--- src/rtl/udp_tx_arbiter.sv ---
// Packet-level round-robin merge of NUM_INPUTS UDP byte streams onto one transmit port.
// The grant is held from the first byte to the last byte, and each packet's byte count is checked against its declared length.
module udp_tx_arbiter #(
    parameter int NUM_INPUTS   = 4,
    parameter int LENGTH_WIDTH = 16,
    parameter int INDEX_WIDTH  = $clog2(NUM_INPUTS)
) (
    input  logic                               Clk,
    input  logic                               Rst_n,
    input  logic [NUM_INPUTS-1:0]              S_udp_valid,
    input  logic [NUM_INPUTS*8-1:0]            S_udp_data,
    input  logic [NUM_INPUTS-1:0]              S_udp_last,
    input  logic [NUM_INPUTS*LENGTH_WIDTH-1:0] S_udp_length,
    output logic [NUM_INPUTS-1:0]              S_udp_ready,
    output logic                               M_udp_valid,
    output logic [7:0]                         M_udp_data,
    output logic                               M_udp_last,
    output logic [LENGTH_WIDTH-1:0]            M_udp_length,
    input  logic                               M_udp_ready,
    output logic [INDEX_WIDTH-1:0]             Grant_index,
    output logic                               Grant_active,
    output logic                               Length_error,
    output logic                               Fsm_state
);

    typedef enum logic {
        S_IDLE   = 1'b0,
        S_ACTIVE = 1'b1
    } state_t;

    state_t                  state;
    state_t                  state_next;
    logic [INDEX_WIDTH-1:0]  rr_pointer;
    logic [INDEX_WIDTH-1:0]  winner;
    logic                    winner_found;
    logic [INDEX_WIDTH:0]    cand;
    logic [LENGTH_WIDTH:0]   byte_count;
    logic [LENGTH_WIDTH:0]   count_plus_one;
    logic                    overrun_seen;
    logic                    transfer;
    logic                    last_transfer;
    logic [7:0]              data_arr   [NUM_INPUTS];
    logic [LENGTH_WIDTH-1:0] length_arr [NUM_INPUTS];

    assign Grant_active = (state == S_ACTIVE);
    assign Fsm_state    = state;

    // A beat moves only on a cycle where M_udp_valid && M_udp_ready; the
    // granted source sees M_udp_ready directly and every other source sees 0.
    assign transfer       = M_udp_valid && M_udp_ready;
    assign last_transfer  = transfer && M_udp_last;
    assign count_plus_one = (byte_count == '1) ? byte_count : byte_count + 1'b1;

    always_comb begin
        for (int i = 0; i < NUM_INPUTS; i++) begin
            data_arr[i]   = S_udp_data[i*8 +: 8];
            length_arr[i] = S_udp_length[i*LENGTH_WIDTH +: LENGTH_WIDTH];
        end
    end

    // First valid input at or after rr_pointer, wrapping modulo NUM_INPUTS.
    always_comb begin
        winner       = '0;
        winner_found = 1'b0;
        cand         = '0;
        for (int i = 0; i < NUM_INPUTS; i++) begin
            cand = {1'b0, rr_pointer} + (INDEX_WIDTH+1)'(i);
            if (cand >= (INDEX_WIDTH+1)'(NUM_INPUTS)) begin
                cand = cand - (INDEX_WIDTH+1)'(NUM_INPUTS);
            end
            if (!winner_found && S_udp_valid[cand[INDEX_WIDTH-1:0]]) begin
                winner_found = 1'b1;
                winner       = cand[INDEX_WIDTH-1:0];
            end
        end
    end

    always_ff @(posedge Clk or negedge Rst_n) begin
        if (!Rst_n) begin
            state <= S_IDLE;
        end else begin
            state <= state_next;
        end
    end

    always_comb begin
        state_next   = state;
        M_udp_valid  = 1'b0;
        M_udp_data   = '0;
        M_udp_last   = 1'b0;
        M_udp_length = '0;
        S_udp_ready  = '0;
        case (state)
            S_IDLE: begin
                if (winner_found) begin
                    state_next = S_ACTIVE;
                end
            end
            S_ACTIVE: begin
                M_udp_valid              = S_udp_valid[Grant_index];
                M_udp_data               = data_arr[Grant_index];
                M_udp_last               = S_udp_last[Grant_index];
                M_udp_length             = length_arr[Grant_index];
                S_udp_ready[Grant_index] = M_udp_ready;
                if (last_transfer) begin
                    state_next = S_IDLE;
                end
            end
            default: state_next = S_IDLE;
        endcase
    end

    always_ff @(posedge Clk or negedge Rst_n) begin
        if (!Rst_n) begin
            rr_pointer   <= '0;
            Grant_index  <= '0;
            byte_count   <= '0;
            overrun_seen <= 1'b0;
            Length_error <= 1'b0;
        end else begin
            Length_error <= 1'b0;
            if (state == S_IDLE) begin
                if (winner_found) begin
                    Grant_index  <= winner;
                    byte_count   <= '0;
                    overrun_seen <= 1'b0;
                end
            end else if (transfer) begin
                byte_count <= count_plus_one;
                if (M_udp_last) begin
                    rr_pointer <= (Grant_index == INDEX_WIDTH'(NUM_INPUTS - 1)) ?
                                  '0 : Grant_index + 1'b1;
                    if (count_plus_one != {1'b0, M_udp_length} && !overrun_seen) begin
                        Length_error <= 1'b1;
                    end
                end else if (count_plus_one == {1'b0, M_udp_length} && !overrun_seen) begin
                    // Declared length used up with no last: flag once, keep forwarding.
                    Length_error <= 1'b1;
                    overrun_seen <= 1'b1;
                end
            end
        end
    end

endmodule

--- config.mk ---
export PLATFORM = asap7
export DESIGN_NAME = udp_tx_arbiter
export DESIGN_NICKNAME = d
export VERILOG_FILES = /design/src/rtl/udp_tx_arbiter.sv
export SDC_FILE = /design/constraint.sdc
export NUM_CORES = 1
export LEC_CHECK = 0
export BUFFER_PORTS_ARGS = -buffer_cell BUFx2_ASAP7_75t_R
export CAP_MARGIN = 20
export CORE_UTILIZATION = 25
export CORNER = BC
export CTS_BUF_LIST = BUFx8_ASAP7_75t_R
export CTS_CLUSTER_DIAMETER = 5
export CTS_CLUSTER_SIZE = 40
export DETAILED_ROUTE_END_ITERATION = 7
export PLACE_DENSITY = 0.51
export SLEW_MARGIN = 20
export SYNTH_ARGS = -nofsm -noshare
export SYNTH_HDL_FRONTEND = slang
export SYNTH_SLANG_ARGS = --single-unit
--- constraint.sdc ---
# times in ps, capacitances in fF
create_clock -name Clk -period 417 [get_ports Clk]
set_input_delay 20.85 -clock Clk [delete_from_list [all_inputs] [get_ports Clk]]
set_output_delay 20.85 -clock Clk [all_outputs]
set_load 1 [all_outputs]
Word-level counts from Yosys, hierarchy flattened --
Index checks and enable logic that the tools add are counted.
Operators by class: add/subtract/negate cells 9, magnitude comparators 11, equality and inequality tests 7, muxes and demuxes 55, bitwise operators 3, reduce and logical (&&, ||, !) cells 17
Operators by type and width (number):
- 2-to-1 mux 17 bit | 4
- 2-to-1 mux 16 bit | 3
- binary-select mux 16 bit (select 2 bit) | 1
- 2-to-1 mux 1 bit | 25
- 2-to-1 mux 8 bit | 3
- 2-to-1 mux 2 bit | 9
- adder 17 x 1 -> 17 bit (second input constant) | 1
- equality test 17 x 16 -> 1 bit | 1
- equality test 17 bit (second input constant) | 1
- != test 17 x 16 -> 1 bit | 1
- binary-select mux 8 bit (select 2 bit) | 1
- less-than comparator 2 x 3 -> 1 bit (second input constant) | 5
- binary-select mux 1 bit (select 2 bit) | 6
- greater-or-equal comparator 3 bit (second input constant) | 4
- logical AND 1 bit | 8
- subtractor 2 x 1 -> 2 bit (second input constant) | 4
- adder 2 x 2 -> 3 bit (second input constant) | 2
- bitwise AND 4 bit | 1
- logical NOT 1 bit | 4
- 2-to-1 mux 4 bit | 1
- != test 2 x 1 -> 1 bit (second input constant) | 2
- AND reduction 2 bit | 2
- AND reduction 4 bit | 1
- adder 2 x 1 -> 3 bit (second input constant) | 1
- 11 further kinds | 11
Word-level totals: bits in registers 24, input port bits 107, word-level logic and storage cells 108

Depth between registers and ports, before layout --
Gate-level depths: netlist (run 1).
depth in word-level cells 16, depth in mapped cells 11, depth with buffers taken out 9

Worst setup path before layout (run 1) --
No wires, ideal clock.
kind flip-flop to flip-flop, from register byte_count[5], to register Length_error, library setup time 14.8 ps, arrival time 277.2 ps, data required time 402.2 ps, path slack 125.0 ps, stages on the path, launching flop included 12, buffers on the path 3, period minus slack after synthesis 292.0 ps, path through DFFASRHQNx1 BUFx6f OR4x1 BUFx6f OR3x2 BUFx6f OA22x2 OR5x1 AND2x2 AOI22x1 AND5x1 OA211x2
On the way: cells in the longest elaborated chain, start to end 8, elaborated cells between the ends (all ways) 12
Ends and longest elaborated chain:
- start: declaration | RTL line 37 | logic [LENGTH_WIDTH:0] byte_count;
- start signal: assignment | RTL line 129 | byte_count <= count_plus_one;
- adder 17 x 1 -> 17 bit / equality test 17 bit (equally long branches) | RTL line 52 | assign count_plus_one = (byte_count == '1) ? byte_count : byte_count + 1'b1;
- 2-to-1 mux 17 bit (*) | RTL line 52
- equality test 17 x 16 -> 1 bit / != test 17 x 16 -> 1 bit (equally long branches) | RTL line 136, 133
- logical AND 1 bit, on equally long branches | RTL line 136, 133
- 2-to-1 mux 1 bit, on equally long branches | RTL line 136, 133
- 2-to-1 mux 1 bit (*) | RTL line 130 | if (M_udp_last) begin
- 2-to-1 mux 1 bit (*) | RTL line 128 | end else if (transfer) begin
- 2-to-1 mux 1 bit (*) | RTL line 122 | if (state == S_IDLE) begin
- end signal: assignment | RTL line 121 | Length_error <= 1'b0;
- end signal: assignment | RTL line 134 | Length_error <= 1'b1;
- end signal: assignment | RTL line 138 | Length_error <= 1'b1;
- end: declaration | RTL line 22 | output logic Length_error,
Mark *: on every way between the ends. The rest lies on a longest branch, timed or not. A chain may end at the register's enable or synchronous reset.

Worst setup path in the final report (run 1) --
from register byte_count[1], to register Length_error
Same word-level chain as after synthesis.

==> results.sh, run 1 <==
export IMPL_status="complete, no violations"
export IMPL_nNetsFinal=681
export IMPL_whs_ps=7.916
export IMPL_grt_pass1_wl_mm=2.262
export IMPL_root_buffer="BUFx8"
export IMPL_synth_cell_types=40
export IMPL_ys_async_sr_fraction=1.000
export IMPL_path_class="reg -> reg"
export IMPL_slew_headroom=0.5951
export IMPL_clock_sinks=24
export IMPL_dp_cells=670
export IMPL_portBuffers=141
export IMPL_cts_clk_slew_worst_paths_ps=14
export IMPL_wirelength_mm=1.471
export IMPL_synthCells=432
export IMPL_drtIter0Drc=104
export IMPL_worstPathRequired_ps=440
export IMPL_cell_internal_pwr_mw=0.6164
export IMPL_netlist_area_um2=49.34
export IMPL_post_cts_resized=0
export IMPL_worstMarginPinSlew_ps=129.6
export IMPL_cts_tree="built"
export IMPL_insertion_delay_ps=36
export IMPL_clkPwrFrac=0.057
export IMPL_final_area_um2=62.04
export IMPL_synth_seq_cells=24
export IMPL_switching_share=0.4517
export IMPL_worstPathArrival_ps=356
export IMPL_core_um2=192.6
export IMPL_avgSynthCellArea_um2=0.1142
export IMPL_via_per_inst=6.859
export IMPL_htreeDepth=1
export IMPL_fmax_ghz=3.006
export IMPL_ir_drop_mv=4.173
export IMPL_wl_per_cell_um=2.179
export IMPL_ctsLongestPathBuffers=2
export IMPL_end_kind="flip-flop"
export IMPL_setup_tns_ps=0
export IMPL_wl_m2_um=559
export IMPL_grt_pass1_vias=4513
export IMPL_stdcell_count=675
export IMPL_yosys_area_top_type="DFFASRHQNx1"
export IMPL_holdBufCountCts=1
export IMPL_ioPinCount=142
export IMPL_ys_warnings_count=1
export IMPL_antenna_cells=0
export IMPL_seq_area_frac_synth=0.1844
export IMPL_first_pass_iters=3
export IMPL_dr_wl_m4_um=166
export IMPL_skew_ps=1.942
export IMPL_die_w_um=16.05
export IMPL_power_frac_seq=0.125
export IMPL_power_frac_comb=0.818
export IMPL_layout_drive_gt1_share=0.5148
export IMPL_rows=51
export IMPL_wl_m3_um=670
export IMPL_via_count=4630
export IMPL_drc=0
export IMPL_start_kind="flip-flop"
export IMPL_fp_dieArea_um2=257.5
export IMPL_worstPathMaxFanout=13
export IMPL_ant_nets=0
export IMPL_hold_path_class="in -> async"
export IMPL_yosys_top_cells_area="DFFASRHQNx1 18%, OA211x2 7.8%, AO21x1 7.6%, AND2x2 6.9%, NAND2x1 6.2%"
export IMPL_cts_setup_buffers=0
export IMPL_areaGrowthSynthToFinish_pct=25.74
export IMPL_rsz0062_at_grt="false"
export IMPL_grt_overflow_total=0
export IMPL_maxCapViolCount=0
export IMPL_ys_flop_type="DFFASRHQNx1"
export IMPL_p_leak_nw=34.55
export IMPL_period_minus_slack_ps=332.7
export IMPL_fin_crit_sh=0.7977
export IMPL_grtUsageTotal=0.06711
export IMPL_numCtsBuffers=3
export IMPL_routabilityCongestion=0.5819
export IMPL_grt_max_degree=58
export IMPL_post_dp_hpwl_mm=1.198
export IMPL_initial_utilization=0.2562
export IMPL_die_h_um=16.05
export IMPL_hold_violations=0
export IMPL_nFillCells=991
export IMPL_p_per_area_mw_per_mm2=18120
export IMPL_netlist_area_leader_share=0.1844
export IMPL_dpl_cell_area_um2=61.37
export IMPL_switchingPower_mw=0.5077
export IMPL_setup_viol=0
export IMPL_drv_slew=0
-- synthesized netlist by cell type (all sizes together), types with 3 or more instances --
library cell,number
AOI211,4
OR2,17
OR3,21
BUF,36
OA21,20
AOI22,3
OR4,14
OA31,4
NOR2,8
OA211,33
AO211,6
AND2,39
OAI21,18
DFFASRHQN,24
OR5,4
AO21,43
XNOR2,9
AND3,11
NOR3,8
AO22,3
OAI22,4
AND4,4
XOR2,5
INV,48
NAND2,35
-- per-stage QoR --
stage,power (mW),setup slack [ps],util
2_1_floorplan,0.8882,125.0,-
3_3_place_gp,1.062,92.16,0.3186
3_5_place_dp,1.065,88.54,0.3186
4_1_cts,1.133,87.24,0.3221
5_1_grt,1.176,76.13,0.3221
6_report,1.124,84.35,0.3221
-- worst paths after layout --
path,cells past startpoint,end,slack (ps),start
setup / recovery,8,Length_error$_DFF_PN0_,84,byte_count[1]$_DFFE_PN0P_
hold / removal,2,byte_count[1]$_DFFE_PN0P_,8,Rst_n
setup reg to reg,8,Length_error$_DFF_PN0_,84,byte_count[1]$_DFFE_PN0P_
hold reg to reg,2,overrun_seen$_DFFE_PN0P_,51,overrun_seen$_DFFE_PN0P_
max in group asynchronous,2,Grant_index[0]$_DFFE_PN0P_,390,Rst_n
min in group Clk,4,Grant_index[1]$_DFFE_PN0P_,24,S_udp_valid[1]
-- worst max-delay path, cell delays in order, from the launching register on --
cell         delay, ps
DFFASRHQNx1         61
OR4x2               57
OR3x2               51
XNOR2x2             31
XOR2x2              20
OR4x1               34
AOI22x1             13
AND5x1              30
OA211x2             19
-- per-layer routing --
layer  track usage  up-vias  share of wire
M3          0.1301      288           0.46
M1               -     1777              -
M4         0.03644       64           0.11
M2          0.1424     2501           0.38
M7               0        -              0
M5         0.01884        0          0.050
M6               0        0              0
-- area by class of cell --
cell class,instances,area (µm²),share of cell area
Clock buffer,3,0.5249,0.008461
Clock inverter,1,0.07290,0.001175
Inverter,48,2.100,0.03384
Multi-Input combinational cell,323,35.11,0.5659
Sequential cell,24,9.098,0.1467
Tap cell,102,2.974,0.04794
Tie cell,24,1.050,0.01692
Timing Repair Buffer,150,11.11,0.1791
-- flip-flops by register name, summed over array words and instances, names as in the netlist --
name,cells
Length_error,1
Fsm_state,1
Grant_index,2
overrun_seen,1
rr_pointer,2
byte_count,17
-- kinds of logic (layout without fill, tap and decap cells) --
group                     Yosys count  after routing  share of synthesized area
and+or+nand+nor                   164            164                     0.3165
AOI/OAI and AO/OA                 145            145                     0.3496
DFF                                24             24                     0.1844
buffers and inverters              84            202                     0.1031
other                               1             24                  0.0008865
xor gates and xnor gates           14             14                    0.04551
-- power by group through the flow --
stage	logic (mW)	clock network, mW	registers, mW
final	0.920	0.0642	0.140
after global routing	0.967	0.0676	0.142
after CTS	0.927	0.0654	0.140
after detailed placement	0.924	0	0.142
after global placement	0.920	0	0.141
after floorplan	0.754	0	0.134
-- cell usage in the layout, fill, tap and decap left out, types with 16 or more instances in the layout --
cell type	Yosys	final
OA21x2	20	20
NAND2x1	35	35
OAI21x1	18	18
OR2x2	16	16
OA211x2	33	33
TIEHIx1	1	24
AO21x1	43	43
AND2x2	39	39
BUFx2	29	142
OR3x1	17	17
INVx1	48	48
DFFASRHQNx1	24	24
(Power assumes the default switching activity.)
==> run 2: changes to the inputs <==
- ABC_AREA: unset -> 1
- PLACE_DENSITY: 0.51 -> 0.53
- clock period: 417 -> 280 ps (I/O delays scaled with it)
==> run 2 against run 1 <==
The flow now finishes with violations (hold timing). Combinational power grew 27%. Via count shrank 7.0%. Register-to-register slack lost 70 ps. Non-clock buffer count grew 18. Total power grew 25%. Count of clock-buffer cells in the layout is the same. Clock power grew 51%. Critical path depth shrank 1. Area after synthesis shrank 2.6%. Largest power group unchanged.
==> results.sh, run 2 <==
export IMPL_setup_viol=0
export IMPL_cell_internal_pwr_mw=0.6996
export IMPL_hold_violations=5
export IMPL_areaGrowthSynthToFinish_pct=31.91
export IMPL_avgSynthCellArea_um2=0.1202
export IMPL_via_count=4306
export IMPL_ctsLongestPathBuffers=2
export IMPL_numCtsBuffers=3
export IMPL_ant_nets=0
export IMPL_cts_tree="built"
export IMPL_end_kind="output pin"
export IMPL_antenna_cells=0
export IMPL_die_h_um=15.87
export IMPL_rows=51
export IMPL_maxCapViolCount=0
export IMPL_path_class="reg -> out"
export IMPL_whs_ps=-1.504
export IMPL_ys_flop_type="DFFASRHQNx1"
export IMPL_ioPinCount=142
export IMPL_worstPathMaxFanout=27
export IMPL_die_w_um=15.87
export IMPL_grt_pass1_vias=4179
export IMPL_slew_headroom=0.6386
export IMPL_rsz0062_at_grt="false"
export IMPL_worstPathRequired_ps=266
export IMPL_skew_ps=2.214
export IMPL_power_frac_seq=0.098
export IMPL_hold_path_class="in -> async"
export IMPL_fmax_ghz=3.760
export IMPL_p_per_area_mw_per_mm2=22240
export IMPL_core_um2=190.4
export IMPL_drtIter0Drc=93
export IMPL_worstSetupStartpoint="Grant_index[0]$_DFFE_PN0P_"
export IMPL_worstPathArrival_ps=252
export IMPL_drv_slew=0
export IMPL_dr_wl_m4_um=161
export IMPL_wirelength_mm=1.416
export IMPL_reg2reg_from="byte_count[3]$_DFFE_PN0P_"
export IMPL_grt_max_degree=28
export IMPL_htreeDepth=1
export IMPL_yosys_top_cells_area="DFFASRHQNx1 19%, AO22x1 9.0%, NAND2x1 8.7%, NOR2x1 7.3%, OAI21x1 5.8%"
export IMPL_r2r_end="Length_error$_DFF_PN0_"
export IMPL_power_frac_comb=0.833
export IMPL_ys_warnings_count=1
export IMPL_wl_m2_um=541
export IMPL_regMostFlops="byte_count"
export IMPL_root_buffer="BUFx8"
export IMPL_p_leak_nw=36.08
export IMPL_layout_drive_gt1_share=0.4223
export IMPL_layout_common_cells="142 x BUFx2, 51 x INVx1, 48 x NAND2x1"
export IMPL_post_dp_hpwl_mm=1.194
export IMPL_r2r_cells=13
export IMPL_grtUsageTotal=0.06760
export IMPL_fp_dieArea_um2=251.7
export IMPL_period_minus_slack_ps=266.0
export IMPL_post_cts_resized=0
export IMPL_setup_tns_ps=0
export IMPL_worstMarginPinSlew_ps=115.7
export IMPL_wl_m3_um=650
export IMPL_clkPwrFrac=0.069
export IMPL_cts_clk_slew_worst_paths_ps=15
export IMPL_synthCells=400
export IMPL_violations="hold timing"
export IMPL_initial_utilization=0.2525
export IMPL_synth_cell_types=34
export IMPL_ys_async_sr_fraction=1.000
export IMPL_routabilityCongestion=0.5589
export IMPL_portBuffers=141
export IMPL_ir_drop_mv=4.207
export IMPL_reg2reg_slack_ps=14
export IMPL_top_layer="M5"
export IMPL_wl_per_cell_um=2.098
export IMPL_start_kind="flip-flop"
export IMPL_endpoint="M_udp_valid"
export IMPL_status="finished, violations left"
export IMPL_netlist_area_um2=48.07
export IMPL_netlist_area_leader_share=0.1893
export IMPL_via_per_inst=6.379
export IMPL_switchingPower_mw=0.7103
export IMPL_largest_registers="byte_count (17), Grant_index (2), rr_pointer (2)"
export IMPL_synth_seq_cells=24
export IMPL_yosysMostFrequentCell="INVx1"
export IMPL_nNetsFinal=681
export IMPL_clock_sinks=24
export IMPL_seq_area_frac_synth=0.1893
export IMPL_switching_share=0.5038
export IMPL_first_pass_iters=3
export IMPL_final_common_cell="BUFx2"
export IMPL_grt_overflow_total=0
export IMPL_yosys_area_top_type="DFFASRHQNx1"
export IMPL_insertion_delay_ps=36
export IMPL_largest_reg_flops=17
export IMPL_fin_crit_sh=0.9498
export IMPL_grt_pass1_wl_mm=2.155
export IMPL_synthTopCellsByCount="51 x INVx1, 48 x NAND2x1, 40 x NOR2x1, 33 x AO22x1"
export IMPL_drc=0
## run 2: layer usage
metal  vias to the layer above  track usage
M4                          65      0.03375
M7                           -            0
M3                         251       0.1306
M1                        1684            -
M5                           0      0.01464
M2                        2306       0.1514
M6                           0            0
## run 2: logic make-up after synthesis
group,count (synthesis),synth area share
xor gates and xnor gates,22,0.07370
AOI/OAI and AO/OA,141,0.3549
and+or+nand+nor,136,0.2866
other,1,0.0009099
DFF,24,0.1893
buffers and inverters,76,0.09463
## run 2: timing repair
action,in CTS,in global routing
setup buffers,0,8
endpoints found under the setup margin,0,3
hold endpoints to repair,24,0
hold buffers,1,0
## run 2: per-stage QoR
stage / setup WS, ps / total power [mW] / utilization / cell area, µm² / instances
floorplan: 25.28 / 1.088 / - / 49.08 / 423
global placement: 9.777 / 1.312 / 0.3256 / 61.98 / 662
detailed placement: 10.10 / 1.314 / 0.3256 / 61.98 / 662
CTS: 8.110 / 1.413 / 0.3291 / 62.65 / 667
global route: 3.227 / 1.469 / 0.3331 / 63.41 / 675
finish: 14.05 / 1.410 / 0.3331 / 63.41 / 675
## run 2: power groups by stage
stage                     combinational, mW  sequential (mW)  clock, mW
after detailed placement               1.17            0.148          0
after CTS                              1.17            0.146     0.0972
after global placement                 1.16            0.147          0
after global routing                   1.23            0.141      0.101
final                                  1.17            0.139     0.0969
after floorplan                       0.955            0.133          0
## run 2: layout make-up
cell class                 count  area (µm²)
inverter                      54       2.449
timing repair buffer         168       12.86
tie                           24       1.050
fill                         910       126.9
multi-input combinational    299       34.38
sequential                    24       9.098
clock inverter                 1     0.07290
clock buffer                   3      0.5249
tap                          102       2.974
## run 2: worst min path at each step
stage / startpoint / endpoint / slack, ps / depth (start not counted)
2_1_floorplan: Rst_n / Fsm_state$_DFF_PN0_ / -3 / 0
3_3_place_gp: Rst_n / byte_count[4]$_DFFE_PN0P_ / 29 / 1
3_5_place_dp: Rst_n / byte_count[5]$_DFFE_PN0P_ / 28 / 1
4_1_cts: Rst_n / byte_count[5]$_DFFE_PN0P_ / 1 / 2
5_1_grt: Rst_n / byte_count[4]$_DFFE_PN0P_ / 1 / 2
6_report: Rst_n / byte_count[4]$_DFFE_PN0P_ / -2 / 2
## run 2: critical path: stages (launching register included)
cell and delay, ps:
DFFASRHQNx1 40, BUFx3 23, NOR2x1 15, BUFx6f 18, AO22x1 24, AO221x1 30, AND2x2 30, BUFx2 21
==> run 3: changes to the inputs <==
--- a/config.mk
+++ b/config.mk
@@ -11,5 +11,4 @@
 export CORE_UTILIZATION = 25
 export CORNER = BC
-export CTS_BUF_LIST = BUFx8_ASAP7_75t_R
 export CTS_CLUSTER_DIAMETER = 5
 export CTS_CLUSTER_SIZE = 40
==> constraint.sdc (replaced) <==
# times in ps, capacitances in fF
create_clock -name Clk -period 280 [get_ports Clk]
set_input_delay 56 -clock Clk [delete_from_list [all_inputs] [get_ports Clk]]
set_output_delay 56 -clock Clk [all_outputs]
set_load 1 [all_outputs]
==> run 3 against run 2 <==
The run now ends clean. Clock skew increased by 1.8 ps. Combinational power increased by 6%. Count of clock-buffer cells in the layout unchanged. Design area increased by 1.5%. Final cell count increased by 0.74%. Setup slack got worse by 13 ps. Sequential power about the same. First-iteration DRC count decreased by 37%. Sequential share of layout area decreased by 0.22 points. Sequential cell count unchanged. Via count increased by 0.51%. Maximum frequency decreased by 4.7%. Critical path type unchanged. Largest power group unchanged. Highest routed layer unchanged.
==> results.sh, run 3 (synthesis results as in run 2) <==
export IMPL_reg2reg_slack_ps=22
export IMPL_status="complete, no violations"
export IMPL_start_kind="flip-flop"
export IMPL_skew_ps=3.996
export IMPL_reg2reg_from="byte_count[2]$_DFFE_PN0P_"
export IMPL_grt_pass1_wl_mm=2.158
export IMPL_worstMarginPinSlew_ps=84.95
export IMPL_layout_drive_gt1_share=0.4377
export IMPL_setup_viol=0
export IMPL_cp_top_family="buffers and inverters"
export IMPL_fmax_ghz=3.584
export IMPL_regArea_um2=9.098
export IMPL_r2r_end="Length_error$_DFF_PN0_"
export IMPL_end_kind="output pin"
export IMPL_antenna_cells=0
export IMPL_dr_wl_m4_um=182
export IMPL_routabilityCongestion=0.5686
export IMPL_numCtsBuffers=3
export IMPL_maxCapViolCount=0
export IMPL_insertion_delay_ps=42
export IMPL_cp_cell_sequence="BUFx6f, BUFx3, NOR2x2, BUFx12f, AO22x2, OAI21x1, INVx1, BUFx2"
export IMPL_hold_violations=0
export IMPL_rows=51
export IMPL_grtUsagem2=0.1472
export IMPL_slowest_delay_ps=45
export IMPL_p_total_mw=1.453
export IMPL_cts_tree="built"
export IMPL_wl_m3_um=658
export IMPL_multi_input_area_um2=34.57
export IMPL_first_pass_iters=4
export IMPL_fin_crit_sh=0.9966
export IMPL_busiest_layer="M2"
export IMPL_layout_common_cells="141 x BUFx2, 51 x INVx1, 48 x NAND2x1"
export IMPL_core_um2=190.4
export IMPL_worstPathMaxFanout=26
export IMPL_grt_pass1_vias=4175
export IMPL_slew_headroom=0.7345
export IMPL_via_count=4328
export IMPL_r2r_cells=13
export IMPL_via_per_inst=6.365
export IMPL_largest_reg_flops=17
export IMPL_dp_cells=663
export IMPL_ir_drop_mv=3.794
export IMPL_period_minus_slack_ps=279.0
export IMPL_drv_slew=0
export IMPL_rsz0062_at_grt="true"
export IMPL_root_buffer="BUFx4"
export IMPL_die_h_um=15.87
export IMPL_htreeDepth=1
export IMPL_wl_m2_um=532
export IMPL_slowest_stage="DFFASRHQNx1"
export IMPL_largest_registers="byte_count (17), Grant_index (2), rr_pointer (2)"
export IMPL_wirelength_mm=1.438
export IMPL_worstPathArrival_ps=223
export IMPL_nFillCells=944
export IMPL_regMostFlops="byte_count"
export IMPL_hold_path_class="in -> async"
export IMPL_wl_per_cell_um=2.115
export IMPL_p_leak_nw=37.24
export IMPL_nNetsFinal=686
export IMPL_gr_usage_m3=0.1347
export IMPL_crit_buf_inv=5
export IMPL_cts_clk_slew_worst_paths_ps=23
export IMPL_clock_sinks=24
export IMPL_m4_usage=0.03802
export IMPL_setup_tns_ps=0
export IMPL_grtUsageTotal=0.06816
export IMPL_whs_ps=22.33
export IMPL_ioPinCount=142
export IMPL_ant_nets=0
export IMPL_stdcell_count=680
export IMPL_grt_max_degree=27
export IMPL_portBuffers=141
export IMPL_path_class="reg -> out"
export IMPL_fp_dieArea_um2=251.7
export IMPL_holdBufCountCts=0
export IMPL_ctsLongestPathBuffers=2
export IMPL_p_per_area_mw_per_mm2=22570
export IMPL_initial_utilization=0.2525
export IMPL_grt_overflow_total=0
export IMPL_worstPathRequired_ps=224
export IMPL_drtIter0Drc=59
export IMPL_drc=0
export IMPL_die_w_um=15.87
export IMPL_areaGrowthSynthToFinish_pct=33.94
export IMPL_final_common_cell="BUFx2"
export IMPL_post_dp_hpwl_mm=1.219
[run 3: cell types whose count changed in the layout (fill, tap and decap cells not counted), moves of 2 or more]
cell | previous run | this run
AO22x1 | 33 | 29
AO22x2 | 0 | 4
BUFx12f | 0 | 2
BUFx4 | 0 | 3
BUFx6f | 4 | 7
BUFx8 | 3 | 0
[run 3: layout make-up]
cell class / instances / share of cell area
multi-input combinational: 299 / 0.5369
tap: 102 / 0.04620
inverter: 54 / 0.03850
clock inverter: 1 / 0.001132
timing repair buffer: 173 / 0.2149
tie: 24 / 0.01630
clock buffer: 3 / 0.004755
sequential: 24 / 0.1413
[run 3: worst max-delay path by stage]
stage	start	to	slack, ps	depth (start not counted)
after global routing	Grant_index[1]$_DFFE_PN0P_	M_udp_length[15]	-4	8
after floorplan	byte_count[0]$_DFFE_PN0P_	Length_error$_DFF_PN0_	25	14
after CTS	Grant_index[1]$_DFFE_PN0P_	M_udp_length[15]	0.4	8
after detailed placement	byte_count[2]$_DFFE_PN0P_	Length_error$_DFF_PN0_	14	14
final	Grant_index[1]$_DFFE_PN0P_	M_udp_length[15]	1	8
after global placement	byte_count[2]$_DFFE_PN0P_	Length_error$_DFF_PN0_	18	14
[run 3: repair_timing]
item                                    CTS  global route
pin swaps                                 0             3
endpoints found under the hold margin     0             0
setup buffers                             1            12
endpoints found under the setup margin    9            14
resized for setup                         5            12
[run 3: through the flow]
stage,worst slack (ps),utilization,cell area [µm²]
final,0.9568,0.3382,64.39
after global routing,-3.906,0.3382,64.39
after CTS,0.4344,0.3301,62.84
after floorplan,25.28,-,49.08
after global placement,18.43,0.3267,62.18
after detailed placement,14.43,0.3267,62.18
[run 3: metal layers]
metal	vias to the layer above	part of all wire
M6	0	0
M7	-	0
M4	69	0.13
M2	2290	0.37
M3	275	0.46
M5	0	0.045
M1	1694	-
[run 3: where the power goes]
part           switching, mW  internal, mW  leakage (nW)
clock                 0.0451        0.0279         0.277
combinational          0.661         0.581          34.5
sequential            0.0232         0.115          2.49
total                  0.729         0.724          37.2
